**config.mk**
```make
export PLATFORM = ihp-sg13g2
export DESIGN_NAME = mem_access_unit
export DESIGN_NICKNAME = d
export VERILOG_FILES = /design/src/rtl/mem_access_unit_pkg.sv /design/src/rtl/mem_access_unit_align.sv /design/src/rtl/mem_access_unit.sv
export SDC_FILE = /design/constraint.sdc
export NUM_CORES = 1
export LEC_CHECK = 0
export BUFFER_PORTS_ARGS = -buffer_cell sg13g2_buf_4
export CAP_MARGIN = 20
export CORE_MARGIN = 20
export CORE_UTILIZATION = 48
export DETAILED_ROUTE_END_ITERATION = 10
export HOLD_SLACK_MARGIN = 0.15
export PLACE_DENSITY_LB_ADDON = 0.08
export SYNTH_ARGS = -nofsm -noshare
export SYNTH_HDL_FRONTEND = slang
export SYNTH_SLANG_ARGS = --single-unit
```
**constraint.sdc**
```tcl
create_clock -name clock -period 1.3 [get_ports clock]
set_input_delay 0.26 -clock clock [delete_from_list [all_inputs] [get_ports clock]]
set_output_delay 0.26 -clock clock [all_outputs]
set_load 0.005 [all_outputs]
```
**src/rtl/mem_access_unit_pkg.sv**
```systemverilog
// Shared definitions for the memory-access stage.
// Holds the datapath width, the funct3 size/sign codes and the FSM state encoding.
package mem_access_unit_pkg;

  localparam int DEF_XLEN = 32;

  // funct3 size/sign codes shared by loads and stores
  localparam logic [2:0] F3_B  = 3'b000;
  localparam logic [2:0] F3_H  = 3'b001;
  localparam logic [2:0] F3_W  = 3'b010;
  localparam logic [2:0] F3_BU = 3'b100;
  localparam logic [2:0] F3_HU = 3'b101;

  typedef enum logic [1:0] {
    S_IDLE = 2'd0,
    S_REQ  = 2'd1,
    S_DONE = 2'd2
  } state_t;

endpackage

```
**src/rtl/mem_access_unit_align.sv**
```systemverilog
// load_store_align: purely combinational lane logic for the memory stage.
// Ports:
//   addr_lo_i    low two address bits (byte offset within the word)
//   type_i       funct3 size/sign code
//   is_load_i    load access (a store takes precedence upstream)
//   is_store_i   store access
//   wdata_raw_i  store source data
//   rdata_i      raw read word from data memory
//   wdata_o      lane-replicated store data
//   wstrb_o      byte strobes (0 unless a store)
//   ldata_o      sign/zero-extended load data
//   fault_o      misaligned access or unsupported code for the access type
module load_store_align
  import mem_access_unit_pkg::*;
(
  input  logic [1:0]  addr_lo_i,
  input  logic [2:0]  type_i,
  input  logic        is_load_i,
  input  logic        is_store_i,
  input  logic [31:0] wdata_raw_i,
  input  logic [31:0] rdata_i,
  output logic [31:0] wdata_o,
  output logic [3:0]  wstrb_o,
  output logic [31:0] ldata_o,
  output logic        fault_o
);

  logic [7:0]  byte_v;
  logic [15:0] half_v;

  assign byte_v = rdata_i[{addr_lo_i, 3'b000} +: 8];
  assign half_v = addr_lo_i[1] ? rdata_i[31:16] : rdata_i[15:0];

  always_comb begin
    wdata_o = wdata_raw_i;
    wstrb_o = 4'b0000;
    ldata_o = '0;
    fault_o = 1'b0;
    if (is_store_i) begin
      case (type_i)
        F3_B: begin
          wdata_o = {4{wdata_raw_i[7:0]}};
          wstrb_o = 4'b0001 << addr_lo_i;
        end
        F3_H: begin
          wdata_o = {2{wdata_raw_i[15:0]}};
          wstrb_o = 4'b0011 << {addr_lo_i[1], 1'b0};
          fault_o = addr_lo_i[0];
        end
        F3_W: begin
          wstrb_o = 4'b1111;
          fault_o = |addr_lo_i;
        end
        default: fault_o = 1'b1;
      endcase
    end else if (is_load_i) begin
      case (type_i)
        F3_B:  ldata_o = {{24{byte_v[7]}}, byte_v};
        F3_BU: ldata_o = {24'b0, byte_v};
        F3_H: begin
          ldata_o = {{16{half_v[15]}}, half_v};
          fault_o = addr_lo_i[0];
        end
        F3_HU: begin
          ldata_o = {16'b0, half_v};
          fault_o = addr_lo_i[0];
        end
        F3_W: begin
          ldata_o = rdata_i;
          fault_o = |addr_lo_i;
        end
        default: fault_o = 1'b1;
      endcase
    end
  end

endmodule

```
**src/rtl/mem_access_unit.sv**
```systemverilog
// mem_access_unit: MEM stage controller. Issues one request/ready transaction
// per load/store, stalls upstream while it is pending, and registers MEM/WB.
// Ports:
//   clock, reset               rising-edge clock, synchronous active-high reset
//   mem_*                      EX/MEM controls, address and store source
//   dmem_req/we/addr/wdata/wstrb  registered data-memory request, held during REQ
//   dmem_rdata, dmem_ready     memory response (sampled only in REQ)
//   stall                      combinational upstream hold
//   mem_wb_*                   MEM/WB register outputs consumed by writeback
module mem_access_unit
  import mem_access_unit_pkg::*;
#(
  parameter int XLEN = DEF_XLEN
) (
  input  logic            clock,
  input  logic            reset,
  input  logic [XLEN-1:0] mem_addr,
  input  logic [XLEN-1:0] mem_wdata_raw,
  input  logic            mem_MemtoReg,
  input  logic            mem_MemWrite,
  input  logic            mem_RegWrite,
  input  logic [2:0]      mem_Type_Select,
  input  logic [4:0]      mem_WriteReg,
  output logic            dmem_req,
  output logic            dmem_we,
  output logic [XLEN-1:0] dmem_addr,
  output logic [XLEN-1:0] dmem_wdata,
  output logic [3:0]      dmem_wstrb,
  input  logic [XLEN-1:0] dmem_rdata,
  input  logic            dmem_ready,
  output logic            stall,
  output logic [XLEN-1:0] mem_wb_readdata,
  output logic [XLEN-1:0] mem_wb_alu_result,
  output logic            mem_wb_MemtoReg,
  output logic            mem_wb_RegWrite,
  output logic [4:0]      mem_wb_WriteReg,
  output logic            mem_wb_misaligned
);

  state_t          state_q;
  logic            req_q, we_q;
  logic [XLEN-1:0] addr_q, wdata_q, ldata_q;
  logic [3:0]      wstrb_q;
  logic [XLEN-1:0] rd_q, alu_q;
  logic            m2r_q, rw_q, mis_q;
  logic [4:0]      wr_q;

  logic            is_store, is_load, is_acc, fault, stall_c;
  logic [XLEN-1:0] wdata_c, ldata_c;
  logic [3:0]      wstrb_c;

  // A cycle with both controls set is a store.
  assign is_store = mem_MemWrite;
  assign is_load  = mem_MemtoReg & ~mem_MemWrite;
  assign is_acc   = is_store | is_load;

  load_store_align u_align (
    .addr_lo_i   (mem_addr[1:0]),
    .type_i      (mem_Type_Select),
    .is_load_i   (is_load),
    .is_store_i  (is_store),
    .wdata_raw_i (mem_wdata_raw),
    .rdata_i     (dmem_rdata),
    .wdata_o     (wdata_c),
    .wstrb_o     (wstrb_c),
    .ldata_o     (ldata_c),
    .fault_o     (fault)
  );

  // Stall never looks at dmem_ready; DONE releases so EX/MEM advances once.
  always_comb begin
    stall_c = 1'b0;
    case (state_q)
      S_IDLE:  stall_c = is_acc & ~fault;
      S_REQ:   stall_c = 1'b1;
      default: stall_c = 1'b0;
    endcase
  end
  assign stall = stall_c;

  always_ff @(posedge clock) begin
    if (reset) begin
      state_q <= S_IDLE;
      req_q   <= 1'b0;
      we_q    <= 1'b0;
      addr_q  <= '0;
      wdata_q <= '0;
      wstrb_q <= 4'b0;
      ldata_q <= '0;
      rd_q    <= '0;
      alu_q   <= '0;
      m2r_q   <= 1'b0;
      rw_q    <= 1'b0;
      mis_q   <= 1'b0;
      wr_q    <= 5'd0;
    end else begin
      case (state_q)
        S_IDLE: begin
          if (is_acc && !fault) begin
            state_q <= S_REQ;
            req_q   <= 1'b1;
            we_q    <= is_store;
            addr_q  <= {mem_addr[XLEN-1:2], 2'b00};
            wdata_q <= is_store ? wdata_c : '0;
            wstrb_q <= is_store ? wstrb_c : 4'b0;
          end
        end
        S_REQ: begin
          if (dmem_ready) begin
            state_q <= S_DONE;
            ldata_q <= ldata_c;
            req_q   <= 1'b0;
            we_q    <= 1'b0;
            addr_q  <= '0;
            wdata_q <= '0;
            wstrb_q <= 4'b0;
          end
        end
        default: state_q <= S_IDLE;
      endcase

      // MEM/WB: bubble while stalled, otherwise capture the instruction.
      if (stall_c) begin
        m2r_q <= 1'b0;
        rw_q  <= 1'b0;
        mis_q <= 1'b0;
      end else begin
        alu_q <= mem_addr;
        wr_q  <= mem_WriteReg;
        m2r_q <= is_load & ~fault;
        rw_q  <= mem_RegWrite & ~fault;
        mis_q <= fault;
        rd_q  <= (is_load && !fault) ? ldata_q : '0;
      end
    end
  end

  assign dmem_req          = req_q;
  assign dmem_we           = we_q;
  assign dmem_addr         = addr_q;
  assign dmem_wdata        = wdata_q;
  assign dmem_wstrb        = wstrb_q;
  assign mem_wb_readdata   = rd_q;
  assign mem_wb_alu_result = alu_q;
  assign mem_wb_MemtoReg   = m2r_q;
  assign mem_wb_RegWrite   = rw_q;
  assign mem_wb_WriteReg   = wr_q;
  assign mem_wb_misaligned = mis_q;

endmodule

```
## Word-level counts from Yosys, hierarchy flattened

Index checks and enable logic that the tools add are counted.

| word-level totals | value |
|---|---|
| flip-flop bits (word level) | 176 |
| input bits | 110 |
| output and inout port bits | 143 |
| logic and storage cells | 73 |

| cells by class | value |
|---|---|
| equality and inequality tests | 7 |
| shift-type cells | 3 |
| muxes and demuxes | 30 |
| bitwise gates (word level) | 7 |
| reductions and logical operators | 13 |

Operators with widths:

| cell | number |
|---|---|
| two-way mux 32 bit | 7 |
| one-hot mux 32 bit (2 select lines) | 3 |
| one-hot mux 32 bit (5 select lines) | 1 |
| variable part select 32 x 6 -> 8 bit | 1 |
| two-way mux 16 bit | 1 |
| two-way mux 4 bit | 3 |
| one-hot mux 4 bit (3 select lines) | 1 |
| one-hot mux 4 bit (2 select lines) | 1 |
| OR reduction 2 bit | 4 |
| equality test 3 bit (second input constant) | 2 |
| one-hot mux 1 bit (2 select lines) | 3 |
| one-hot mux 1 bit (3 select lines) | 2 |
| two-way mux 1 bit | 5 |
| bitwise AND 1 bit | 4 |
| two-way mux 2 bit | 2 |
| inequality test 2 bit (second input constant) | 2 |
| one-hot mux 2 bit (2 select lines) | 1 |
| AND reduction 2 bit | 2 |
| left shift 1 x 2 -> 4 bit (first input constant) | 1 |
| left shift 2 x 2 -> 4 bit (first input constant) | 1 |
| equality test 3 x 1 -> 1 bit (second input constant) | 1 |
| equality test 3 x 2 -> 1 bit (second input constant) | 1 |
| logical NOT 3 bit | 1 |
| AND reduction 3 bit | 1 |
| other kinds (7) | 9 |

## Depth between registers and ports, before layout

Gate-level depths: netlist (run 1).

| logic depth | value |
|---|---|
| depth after elaboration | 9 |
| mapped depth | 9 |
| mapped depth without buffers | 5 |

## Cells and area by module

A second synthesis (run 1) with hierarchy kept.

| second synthesis, totals | value |
|---|---|
| cell total of the unflattened synthesis | 1080 |
| area, all modules | 18125.5 µm² |

By module, submodules not included:

| module | instances | cells each | area each (µm²) |
|---|---|---|---|
| mem_access_unit | 1 | 870 | 15894.1 |
| load_store_align | 1 | 210 | 2231.3 |

## Worst setup path after synthesis (run 1)

Ideal clock, no wire load.

| timing | value |
|---|---|
| path type | in2out |
| start point | in mem_addr[0] |
| end point | out stall |
| arrival | 1047 ps |
| data required time | 1040 ps |
| path slack | -7 ps |
| cell stages on the path | 7 |
| buffers on the path | 3 |
| cells stage by stage | buf_4 -> o21ai_1 -> a21oi_1 -> nor4_2 -> or2_1 -> buf_2 -> buf_4 |

| on the way | value |
|---|---|
| cells in the longest elaborated chain, start to end | 7 |
| elaborated cells between the ends (all ways) | 8 |

Ends and longest elaborated chain:

| item | RTL line | source |
|---|---|---|
| start: declaration | mem_access_unit.sv:17 | `input logic [XLEN-1:0] mem_addr,` |
| OR reduction 2 bit | mem_access_unit_align.sv:52, mem_access_unit_align.sv:70 |  |
| one-hot mux 1 bit (3 select lines) | mem_access_unit_align.sv:57 | `case (type_i)` |
| two-way mux 1 bit | mem_access_unit_align.sv:56 | `end else if (is_load_i) begin` |
| two-way mux 1 bit * | mem_access_unit_align.sv:39 | `if (is_store_i) begin` |
| NOT 1 bit * | mem_access_unit.sv:74 | `S_IDLE: stall_c = is_acc & ~fault;` |
| bitwise AND 1 bit * | mem_access_unit.sv:74 |  |
| one-hot mux 1 bit (2 select lines) * | mem_access_unit.sv:73 | `case (state_q)` |
| end: declaration | mem_access_unit.sv:31 | `output logic stall,` |

Mark *: on every way between the ends. The rest lies on a longest branch, timed or not.

## Worst setup path in the final report (run 1)

| timing | value |
|---|---|
| start point | in dmem_rdata[23] |
| end point | reg ldata_q[30] |

| on the way | value |
|---|---|
| cells in the longest elaborated chain, start to end | 4 |

Ends and longest elaborated chain:

| item | RTL line | source |
|---|---|---|
| start: declaration | mem_access_unit.sv:29 | `input logic [XLEN-1:0] dmem_rdata,` |
| variable part select 32 x 6 -> 8 bit | mem_access_unit_align.sv:31 | `assign byte_v = rdata_i[{addr_lo_i, 3'b000} +: 8];` |
| one-hot mux 32 bit (5 select lines) | mem_access_unit_align.sv:57 |  |
| two-way mux 32 bit | mem_access_unit_align.sv:56 |  |
| two-way mux 32 bit | mem_access_unit_align.sv:39 |  |
| end signal: assignment | mem_access_unit.sv:111 | `ldata_q <= ldata_c;` |
| end: declaration | mem_access_unit.sv:42 | `logic [XLEN-1:0] addr_q, wdata_q, ldata_q;` |

No other way between the ends.
A chain may end at the register's enable or synchronous reset.

==> results of run 1 <==
## tightest hold or removal path: stages
cell      delay (ns)
buf_4           0.06
nor2b_1         0.08
nand2b_1        0.05
nand2_1         0.05
## power by group through the flow
stage | Combinational, mW | Clock [mW] | Sequential [mW]
after floorplan | 0.701 | 0 | 7.71
after global placement | 1.54 | 0 | 7.73
after detailed placement | 1.55 | 0 | 7.73
after CTS | 1.70 | 5.50 | 7.67
after global routing | 1.86 | 5.76 | 7.68
final | 1.72 | 5.45 | 7.67
## cell families (layout without fill, tap and decap cells)
logic type	count (synthesis)	after routing
muxes	38	38
DFF	174	174
other	2	176
AOI/OAI and AO/OA	245	245
buffers and inverters	122	577
and+or+nand+nor	301	301
## flip-flops by register name, summed over array words and instances (netlist names), 2 cells and up
signal / flops
dmem_addr: 30
mem_wb_readdata: 32
mem_wb_WriteReg: 5
dmem_wdata: 32
mem_wb_alu_result: 32
dmem_wstrb: 4
state_q: 2
ldata_q: 32
## per-stage QoR
step                instances  instance area [um^2]
global route             1511                 23700
CTS                      1509                 23700
finish                   1511                 23700
detailed placement       1379                 21000
floorplan                1056                 16500
global placement         1379                 21000
## repair_timing
item	in CTS	in global routing
pin swaps	2	3
setup buffers	3	1
hold buffers	64	1
endpoints found under the setup margin	1	26
gates resized for setup	3	9
hold endpoints to repair	92	1
## final timing paths
check	startpoint	to	cells past startpoint
max	dmem_rdata[23]	ldata_q[30]	8
min	mem_addr[31]	dmem_addr[31]	4
max reg2reg	state_q[0]	mem_wb_alu_result[2]	8
min reg2reg	ldata_q[4]	mem_wb_readdata[4]	2
## placed cells by master (no fill, tap or decap), types with 2 or more instances in the layout
| cell type | n |
|---|---|
| buf_8 | 50 |
| o21ai_1 | 171 |
| buf_1 | 86 |
| or2_1 | 2 |
| dfrbpq_1 | 173 |
| and4_1 | 4 |
| nand3_1 | 56 |
| buf_4 | 273 |
| tielo | 2 |
| nand2b_1 | 4 |
| mux2_1 | 30 |
| a22oi_1 | 3 |
| buf_2 | 36 |
| mux4_1 | 8 |
| and2_1 | 5 |
| inv_1 | 51 |
| nand4_1 | 10 |
| dlygate4sd3_1 | 65 |
| a21o_1 | 19 |
| nor2b_1 | 61 |
| and3_1 | 3 |
| nor2_1 | 22 |
| nand2_1 | 126 |
| tiehi | 174 |
| a221oi_1 | 14 |
| buf_16 | 16 |
| a21oi_1 | 37 |
## area by class of cell
type / count / area, um^2 / area share, %
clock buffer: 49 / 1500 / 6.34
clock inverter: 14 / 76.2 / 0.321
inverter: 37 / 201 / 0.849
multi-input combinational: 584 / 5770 / 24.3
sequential: 174 / 8530 / 35.9
tie: 176 / 1280 / 5.38
timing repair buffer: 477 / 6380 / 26.9
## layer usage
layer | global-route usage (%) | share of wire [%] | vias to the layer above
Metal5 | 0 | 0.054 | -
Metal4 | 0.240 | 3.2 | 10
Metal3 | 16.9 | 43 | 187
Metal2 | 27.5 | 54 | 3582
Metal1 | - | - | 4231
==> results.json, run 1 <==
{
  "synth.avg_cell_area_um2": 17.3,
  "clkSlewWorstSetupHoldPaths_ns": 0.03,
  "finalCritPeriodShare_pct": 95.2,
  "clk_path_buf_depth": 3,
  "vdd_drop_max_mv": 16.5,
  "p_sw_mw": 2.62,
  "synth.cell_area_um2": 15300,
  "cp-start-kind": "primary input",
  "cts_num_sinks": 174,
  "grt_max_degree": 17,
  "ys_ff_latch": 174,
  "setup_viol": 0,
  "cp.required_ns": 1.56,
  "yosysTopAreaCell": "dfrbpq_1",
  "synthTopCellsByArea": "dfrbpq_1 (56%), o21ai_1 (10%), nand2_1 (6.0%)",
  "antenna_found_initial": 0,
  "hold_class": "primary input to flop",
  "io_buffers": 250,
  "io_pins": 253,
  "initial_core_util_pct": 49.3,
  "synth_top_area_share_pct": 55.9,
  "synth_comb_area_leader": "simple AND/OR/NAND/NOR gates",
  "num_rows": 46,
  "synth-xor-area-share_pct": 0,
  "drtIter0Drc": 399,
  "arrival_ns": 1.50,
  "crit_buf_inv": 3,
  "path_cells": "dlygate4sd3_1 > buf_4 > mux4_1 > mux2_1 > nand2_1 > buf_2 > a21oi_1 > a21o_1",
  "p_per_area_nw_per_um2": 625,
  "post-dp-hpwl_um": 30400,
  "yosys-top-cells-count": "dfrbpq_1 (174), o21ai_1 (171), nand2_1 (126)",
  "rsz0062_at_grt": "no",
  "synth_compound_area_share_pct": 15.6,
  "cap_violations": 0,
  "drt-total-wl_um": 39200,
  "fill_cells": 1283,
  "slew_viol_final": 0,
  "cts_tree": "done",
  "drv_fanout": 1,
  "die_h_um": 218,
  "status": "finished, violations left",
  "internal_power_mw": 12.2,
  "grt-ovfl-total": 0,
  "synthSimpleGateAreaFrac_pct": 16.6,
  "ys_seq_area_share_pct": 55.9,
  "end_kind": "flop",
  "via_count": 8010,
  "pwr-share-clk_pct": 36.7,
  "setup_slack_ns": 0.0625,
  "wl_per_cell_um": 25.9,
  "p_total_mw": 14.8,
  "gp_congestion": 0.592,
  "yosysMostFrequentCell": "dfrbpq_1",
  "slowest_stage": "dlygate4sd3_1",
  "dieArea_um2": 47700,
  "track_usage_pct": 10.9,
  "hold_ws_ns": 0.164,
  "tapCellCount": 0,
  "syn_inst": 882,
  "htree_levels": 5,
  "yosys_warnings": 1,
  "ctsRootBufferMaster": "buf_8",
  "r2r_slack_ns": 0.08,
  "post-route-min-period_ns": 1.24,
  "path_delay_family": "buffers and inverters",
  "coreArea_um2": 31000,
  "p_seq_share_pct": 51.7,
  "layout-drive-gt1-share_pct": 25.3,
  "insertion_delay_ns": 0.38,
  "tightest_slew_ns": 0.206,
  "skew_ns": 0.00918,
  "wl_metal3_um": 16900,
  "fin_nets": 1609,
  "relSlewSlack_pct": 91.8,
  "cts_buffers": 49,
  "cp_max_fo": 8,
  "violations": "max-fanout violations",
  "fin_util_pct": 76.6,
  "insertedDiodeCount": 0,
  "max_stage_delay_ns": 0.38,
  "drc": 0,
  "wl_metal2_um": 21000,
  "pre_cts_slack_ns": -0.0777,
  "syn2layout_area_growth_pct": 55.5,
  "hold_viol_final": 0,
  "vias_per_cell": 5.30,
  "antenna_left": 0,
  "synth_flop_cell": "dfrbpq_1",
  "p_leak_nw": 672,
  "grt_pass1_wl_um": 59400,
  "dr_wl_metal4_um": 1240,
  "netSwitchingFraction_pct": 17.7,
  "synth_mux_area_share_pct": 5.56,
  "combPwrFrac_pct": 11.6,
  "grt_pass1_vias": 8492,
  "ys_types": 30,
  "drt_pass1_iterations": 5,
  "setup-tns-final_ns": 0,
  "crit_type": "primary input to flop",
  "fmax_mhz": 808,
  "die_x_um": 218
}
Note: power is estimated with default switching activity, not from simulation.
==> run 2: changes to the inputs <==
--- a/config.mk
+++ b/config.mk
@@ -8,10 +8,11 @@
 export BUFFER_PORTS_ARGS = -buffer_cell sg13g2_buf_4
 export CAP_MARGIN = 20
 export CORE_MARGIN = 20
-export CORE_UTILIZATION = 48
+export CORE_UTILIZATION = 53
 export DETAILED_ROUTE_END_ITERATION = 10
 export HOLD_SLACK_MARGIN = 0.15
 export PLACE_DENSITY_LB_ADDON = 0.08
+export RECOVER_POWER = 50
 export SYNTH_ARGS = -nofsm -noshare
 export SYNTH_HDL_FRONTEND = slang
 export SYNTH_SLANG_ARGS = --single-unit
==> constraint.sdc (replaced) <==
create_clock -name clock -period 1.2 [get_ports clock]
set_input_delay 0.24 -clock clock [delete_from_list [all_inputs] [get_ports clock]]
set_output_delay 0.24 -clock clock [all_outputs]
set_load 0.005 [all_outputs]
==> run 2 against run 1 <==
  * The run still ends with max-fanout violations unresolved
  * Clock skew up 0.0079 ns
  * Final cell count up 2.6%
  * Hold slack got worse by 0.0019 ns
  * Critical path depth shrank 4
  * Power rose by 8.5%
  * Design area is 1.7% higher
  * Register-to-register slack worse by 0.05 ns
  * Via count is 9.0% higher
  * Highest routed layer is now Metal4
==> results.json, run 2 (synthesis gave the netlist of run 1 again) <==
{
  "wl_metal2_um": 22700,
  "cts_tree": "done",
  "initial_core_util_pct": 54.2,
  "grt_pass1_vias": 8734,
  "cap_violations": 0,
  "via_count": 8733,
  "dr_wl_metal4_um": 2400,
  "cts_buffers": 49,
  "layout-drive-gt1-share_pct": 16.0,
  "relSlewSlack_pct": 91.5,
  "status": "finished, violations left",
  "ctsRootBufferMaster": "buf_8",
  "setup-tns-final_ns": 0,
  "slew_viol_final": 0,
  "violations": "max-fanout violations",
  "skew_ns": 0.0171,
  "antenna_found_initial": 0,
  "vdd_drop_max_mv": 12.6,
  "grt_pass1_wl_um": 65200,
  "dieArea_um2": 44000,
  "vias_per_cell": 5.63,
  "pwr-share-clk_pct": 36.7,
  "drc": 0,
  "arrival_ns": 0.96,
  "htree_levels": 5,
  "num_rows": 44,
  "cp.required_ns": 0.96,
  "netSwitchingFraction_pct": 17.9,
  "grt_max_degree": 17,
  "finalCritPeriodShare_pct": 99.8,
  "cp-start-kind": "flop",
  "tapCellCount": 0,
  "fill_cells": 943,
  "cts_num_sinks": 174,
  "setup_viol": 0,
  "post-dp-hpwl_um": 30900,
  "crit_type": "flop to output port",
  "clkSlewWorstSetupHoldPaths_ns": 0.03,
  "wl_per_cell_um": 28.0,
  "internal_power_mw": 13.2,
  "wl_metal3_um": 18300,
  "final_common_cell": "tiehi",
  "drt_pass1_iterations": 5,
  "pre_cts_slack_ns": -0.261,
  "fin_util_pct": 85.7,
  "coreArea_um2": 28200,
  "drv_fanout": 1,
  "post-route-min-period_ns": 1.20,
  "setup_slack_ns": 0.00194,
  "drt-total-wl_um": 43400,
  "insertedDiodeCount": 0,
  "antenna_left": 0,
  "combPwrFrac_pct": 11.9,
  "io_buffers": 250,
  "clk_path_buf_depth": 3,
  "fin_nets": 1649,
  "tightest_slew_ns": 0.213,
  "highest_layer": "Metal4",
  "final_cell_mix": "tiehi (174), dfrbpq_1 (173), o21ai_1 (171)",
  "fmax_mhz": 835,
  "syn2layout_area_growth_pct": 58.2,
  "gp_congestion": 0.606,
  "placedCellCount": 1395,
  "track_usage_pct": 13.0,
  "p_leak_nw": 477,
  "hold_viol_final": 0,
  "p_sw_mw": 2.89,
  "cp_max_fo": 2,
  "die_x_um": 210,
  "p_seq_share_pct": 51.5,
  "insertion_delay_ns": 0.38,
  "end_kind": "output port",
  "drtIter0Drc": 583,
  "hold_class": "primary input to flop",
  "p_per_area_nw_per_um2": 667,
  "fin_cells": 1551,
  "io_pins": 253,
  "grt-ovfl-total": 0,
  "rsz0062_at_grt": "yes",
  "die_h_um": 210
}
run 2: changes by cell type in the layout (fill, tap and decap cells not counted), moves of 2 or more:
cell and change:
dlygate4sd2_1 +120, and2_2 +2, buf_1 +40, buf_4 -143, buf_8 +3, dlygate4sd3_1 +20
and2_1 -2
run 2: path summary, 6_finish.rpt:
| path | cells after the start | end | slack [ns] | startpoint |
|---|---|---|---|---|
| hold reg to reg | 2 | dmem_wdata[9] | 0.28 | dmem_wdata[9] |
| hold / removal | 4 | ldata_q[22] | 0.16 | dmem_rdata[22] |
| setup reg to reg | 8 | dmem_wstrb[1] | 0.03 | state_q[1] |
| setup / recovery | 4 | stall | 0.002 | state_q[0] |
run 2: timing repair:
action                                  in CTS  in global routing
endpoints found under the setup margin      29                124
endpoints found under the hold margin      112                  0
setup buffers                               10                  2
gates resized for setup                     11                 21
hold buffers                                85                  0
pin swaps                                    2                  7
run 2: layout make-up:
| cell class | instances | area (um^2) | share of cell area [%] |
|---|---|---|---|
| multi-input combinational | 584 | 5790 | 24.0 |
| tie | 176 | 1280 | 5.29 |
| timing repair buffer | 517 | 6770 | 28.0 |
| sequential | 174 | 8530 | 35.3 |
| clock inverter | 14 | 76.2 | 0.316 |
| clock buffer | 49 | 1500 | 6.23 |
| inverter | 37 | 201 | 0.834 |
run 2: stage by stage:
stage / total power [mW] / cell area [um^2] / hold slack [ns]
finish: 16.1 / 24100 / 0.162
floorplan: 9.12 / 16600 / 0.262
global route: 16.6 / 24100 / 0.155
detailed placement: 10.0 / 21100 / 0.277
CTS: 16.1 / 24200 / 0.150
global placement: 10.0 / 21100 / 0.275
run 2: power groups by stage:
| stage | combinational (mW) | sequential (mW) | clock (mW) |
|---|---|---|---|
| after global routing | 2.05 | 8.31 | 6.20 |
| after detailed placement | 1.67 | 8.38 | 0 |
| final | 1.91 | 8.29 | 5.90 |
| after global placement | 1.64 | 8.37 | 0 |
| after floorplan | 0.773 | 8.35 | 0 |
| after CTS | 1.89 | 8.31 | 5.92 |
run 2: critical path, stage by stage, from the launching register on:
cell	delay [ns]
dfrbpq_1	0.17
nor2b_2	0.08
buf_2	0.08
or2_2	0.16
buf_8	0.09
run 2: per-layer routing:
metal | up-vias | track usage, %
Metal5 | - | 0
Metal3 | 326 | 19.1
Metal4 | 0 | 0.804
Metal1 | 4330 | -
Metal2 | 4077 | 33.9
==> run 3: changes to the inputs <==
--- a/config.mk
+++ b/config.mk
@@ -10,8 +10,8 @@
 export CORE_MARGIN = 20
 export CORE_UTILIZATION = 53
 export DETAILED_ROUTE_END_ITERATION = 10
-export HOLD_SLACK_MARGIN = 0.15
-export PLACE_DENSITY_LB_ADDON = 0.08
+export HOLD_SLACK_MARGIN = 0.02
+export PLACE_DENSITY = 0.82
 export RECOVER_POWER = 50
 export SYNTH_ARGS = -nofsm -noshare
 export SYNTH_HDL_FRONTEND = slang
==> run 3 against run 2 <==
  * The run ends with max-fanout violations, negative setup slack unresolved
  * First-iteration DRC count decreased by 4.8%
  * Design area decreased by 5.2%
  * Die area unchanged
  * Non-clock buffer count decreased by 94
  * Final cell count decreased by 6.1%
  * Critical path type is now flop to flop
  * Largest cell class unchanged
==> results.json, run 3 (synthesis gave the netlist of run 1 again) <==
{
  "cap_violations": 0,
  "worstReg2RegEnd": "dmem_wstrb[1]",
  "setup_viol": 41,
  "ctsRootBufferMaster": "buf_8",
  "vdd_drop_max_mv": 18.2,
  "syn2layout_area_growth_pct": 50.0,
  "fill_cells": 1056,
  "cts_buffers": 49,
  "cts_num_sinks": 174,
  "pre_cts_slack_ns": -0.192,
  "die_x_um": 210,
  "crit_type": "flop to flop",
  "insertedDiodeCount": 0,
  "antenna_left": 0,
  "grt_pass1_vias": 8250,
  "fin_cells": 1457,
  "drc": 0,
  "rsz0062_at_grt": "yes",
  "arrival_ns": 1.54,
  "post-dp-hpwl_um": 31100,
  "insertion_delay_ns": 0.37,
  "track_usage_pct": 11.8,
  "p_per_area_nw_per_um2": 695,
  "grt_max_degree": 17,
  "clkSlewWorstSetupHoldPaths_ns": 0.03,
  "drt_pass1_iterations": 4,
  "hold_start": "reset",
  "num_rows": 44,
  "antenna_found_initial": 0,
  "post-route-min-period_ns": 1.29,
  "tightest_slew_ns": 0.249,
  "coreArea_um2": 28200,
  "fin_nets": 1555,
  "cp_max_fo": 6,
  "io_pins": 253,
  "hold_viol_final": 0,
  "register_area_um2": 8530,
  "status": "finished, violations left",
  "via_count": 8082,
  "cp-start-kind": "flop",
  "hold_path_depth": 2,
  "grt-ovfl-total": 0,
  "p_leak_nw": 530,
  "placedCellCount": 1383,
  "dieArea_um2": 44000,
  "slew_viol_final": 0,
  "final_common_cell": "tiehi",
  "io_buffers": 250,
  "vias_per_cell": 5.55,
  "violations": "max-fanout violations, negative setup slack",
  "cts_tree": "done",
  "end_kind": "flop",
  "htree_levels": 5,
  "multi_input_area_um2": 5820,
  "relSlewSlack_pct": 90.1,
  "cp.required_ns": 1.45,
  "grt_pass1_wl_um": 59200,
  "gp_congestion": 0.607,
  "final_cell_mix": "tiehi (174), dfrbpq_1 (173), o21ai_1 (171)",
  "drv_fanout": 1,
  "layout-drive-gt1-share_pct": 19.4,
  "drt-total-wl_um": 39900,
  "hold_class": "primary input to flop",
  "r2r_slack_ns": -0.09,
  "finalCritPeriodShare_pct": 108,
  "setup_slack_ns": -0.0917,
  "fmax_mhz": 774,
  "wl_per_cell_um": 27.4,
  "tapCellCount": 0,
  "r2r-start": "state_q[1]",
  "hold_path_end": "state_q[0]",
  "skew_ns": 0.00603,
  "drtIter0Drc": 555,
  "rr_worst_depth": 8,
  "initial_core_util_pct": 54.2,
  "clk_path_buf_depth": 3,
  "die_h_um": 210
}
[run 3: report_power, final]
group	internal, mW	switching (mW)
Clock	3.99	1.88
Sequential	8.21	0.0818
Combinational	0.908	0.832
[run 3: layout make-up]
type | instances | share of cell area, %
flip-flops and latches | 174 | 37.2
repair buffers | 423 | 24.0
clock buffers | 49 | 6.57
inverters | 37 | 0.880
tie cells | 176 | 5.58
clock inverters | 14 | 0.333
multi-input cells | 584 | 25.4
[run 3: worst max-delay path by stage]
stage / cells after the start / startpoint / to / slack (ns)
floorplan: 8 / mem_Type_Select[1] / mem_wb_alu_result[31] / -0.01
global placement: 9 / mem_Type_Select[1] / dmem_wstrb[1] / -0.16
detailed placement: 9 / mem_Type_Select[1] / dmem_wstrb[1] / -0.19
CTS: 5 / state_q[1] / stall / -0.09
global route: 8 / state_q[1] / dmem_wstrb[1] / -0.13
finish: 8 / state_q[1] / dmem_wstrb[1] / -0.09
[run 3: repair_timing]
item | CTS | global route
hold buffers | 1 | 0
setup endpoints to repair | 2 | 120
setup buffers | 6 | 4
pin swaps | 3 | 19
gates cloned | 0 | 0
resized for setup | 4 | 38
endpoints found under the hold margin | 1 | 0
[run 3: through the flow]
step | cell area (um^2) | hold WS, ns | power [mW] | utilization, % | setup TNS (ns)
2_1_floorplan | 16600 | 0.262 | 9.12 | - | -0.116
6_report | 22900 | 0.0359 | 15.9 | 81.2 | -1.60
5_1_grt | 22900 | 0.0256 | 16.4 | 81.2 | -5.24
4_1_cts | 22800 | 0.0260 | 16.0 | 81.1 | -0.0864
3_5_place_dp | 21200 | 0.278 | 10.1 | 75.2 | -14.03
3_3_place_gp | 21200 | 0.273 | 10.0 | 75.2 | -9.06
[run 3: critical path, stage by stage (launching register included)]
cell and delay (ns):
dfrbpq_2 0.19, buf_2 0.09, buf_2 0.09, nor3_1 0.13, nand3_1 0.15, buf_4 0.13, buf_2 0.09, a221oi_1 0.19
a21o_1 0.12
[run 3: routing by layer]
layer	routed length [um]	GRT usage [%]	vias to the layer above
Metal1	-	-	4128
Metal2	21500	31.0	3700
Metal3	16500	17.5	254
Metal4	1950	0.452	0
Metal5	0	0	-
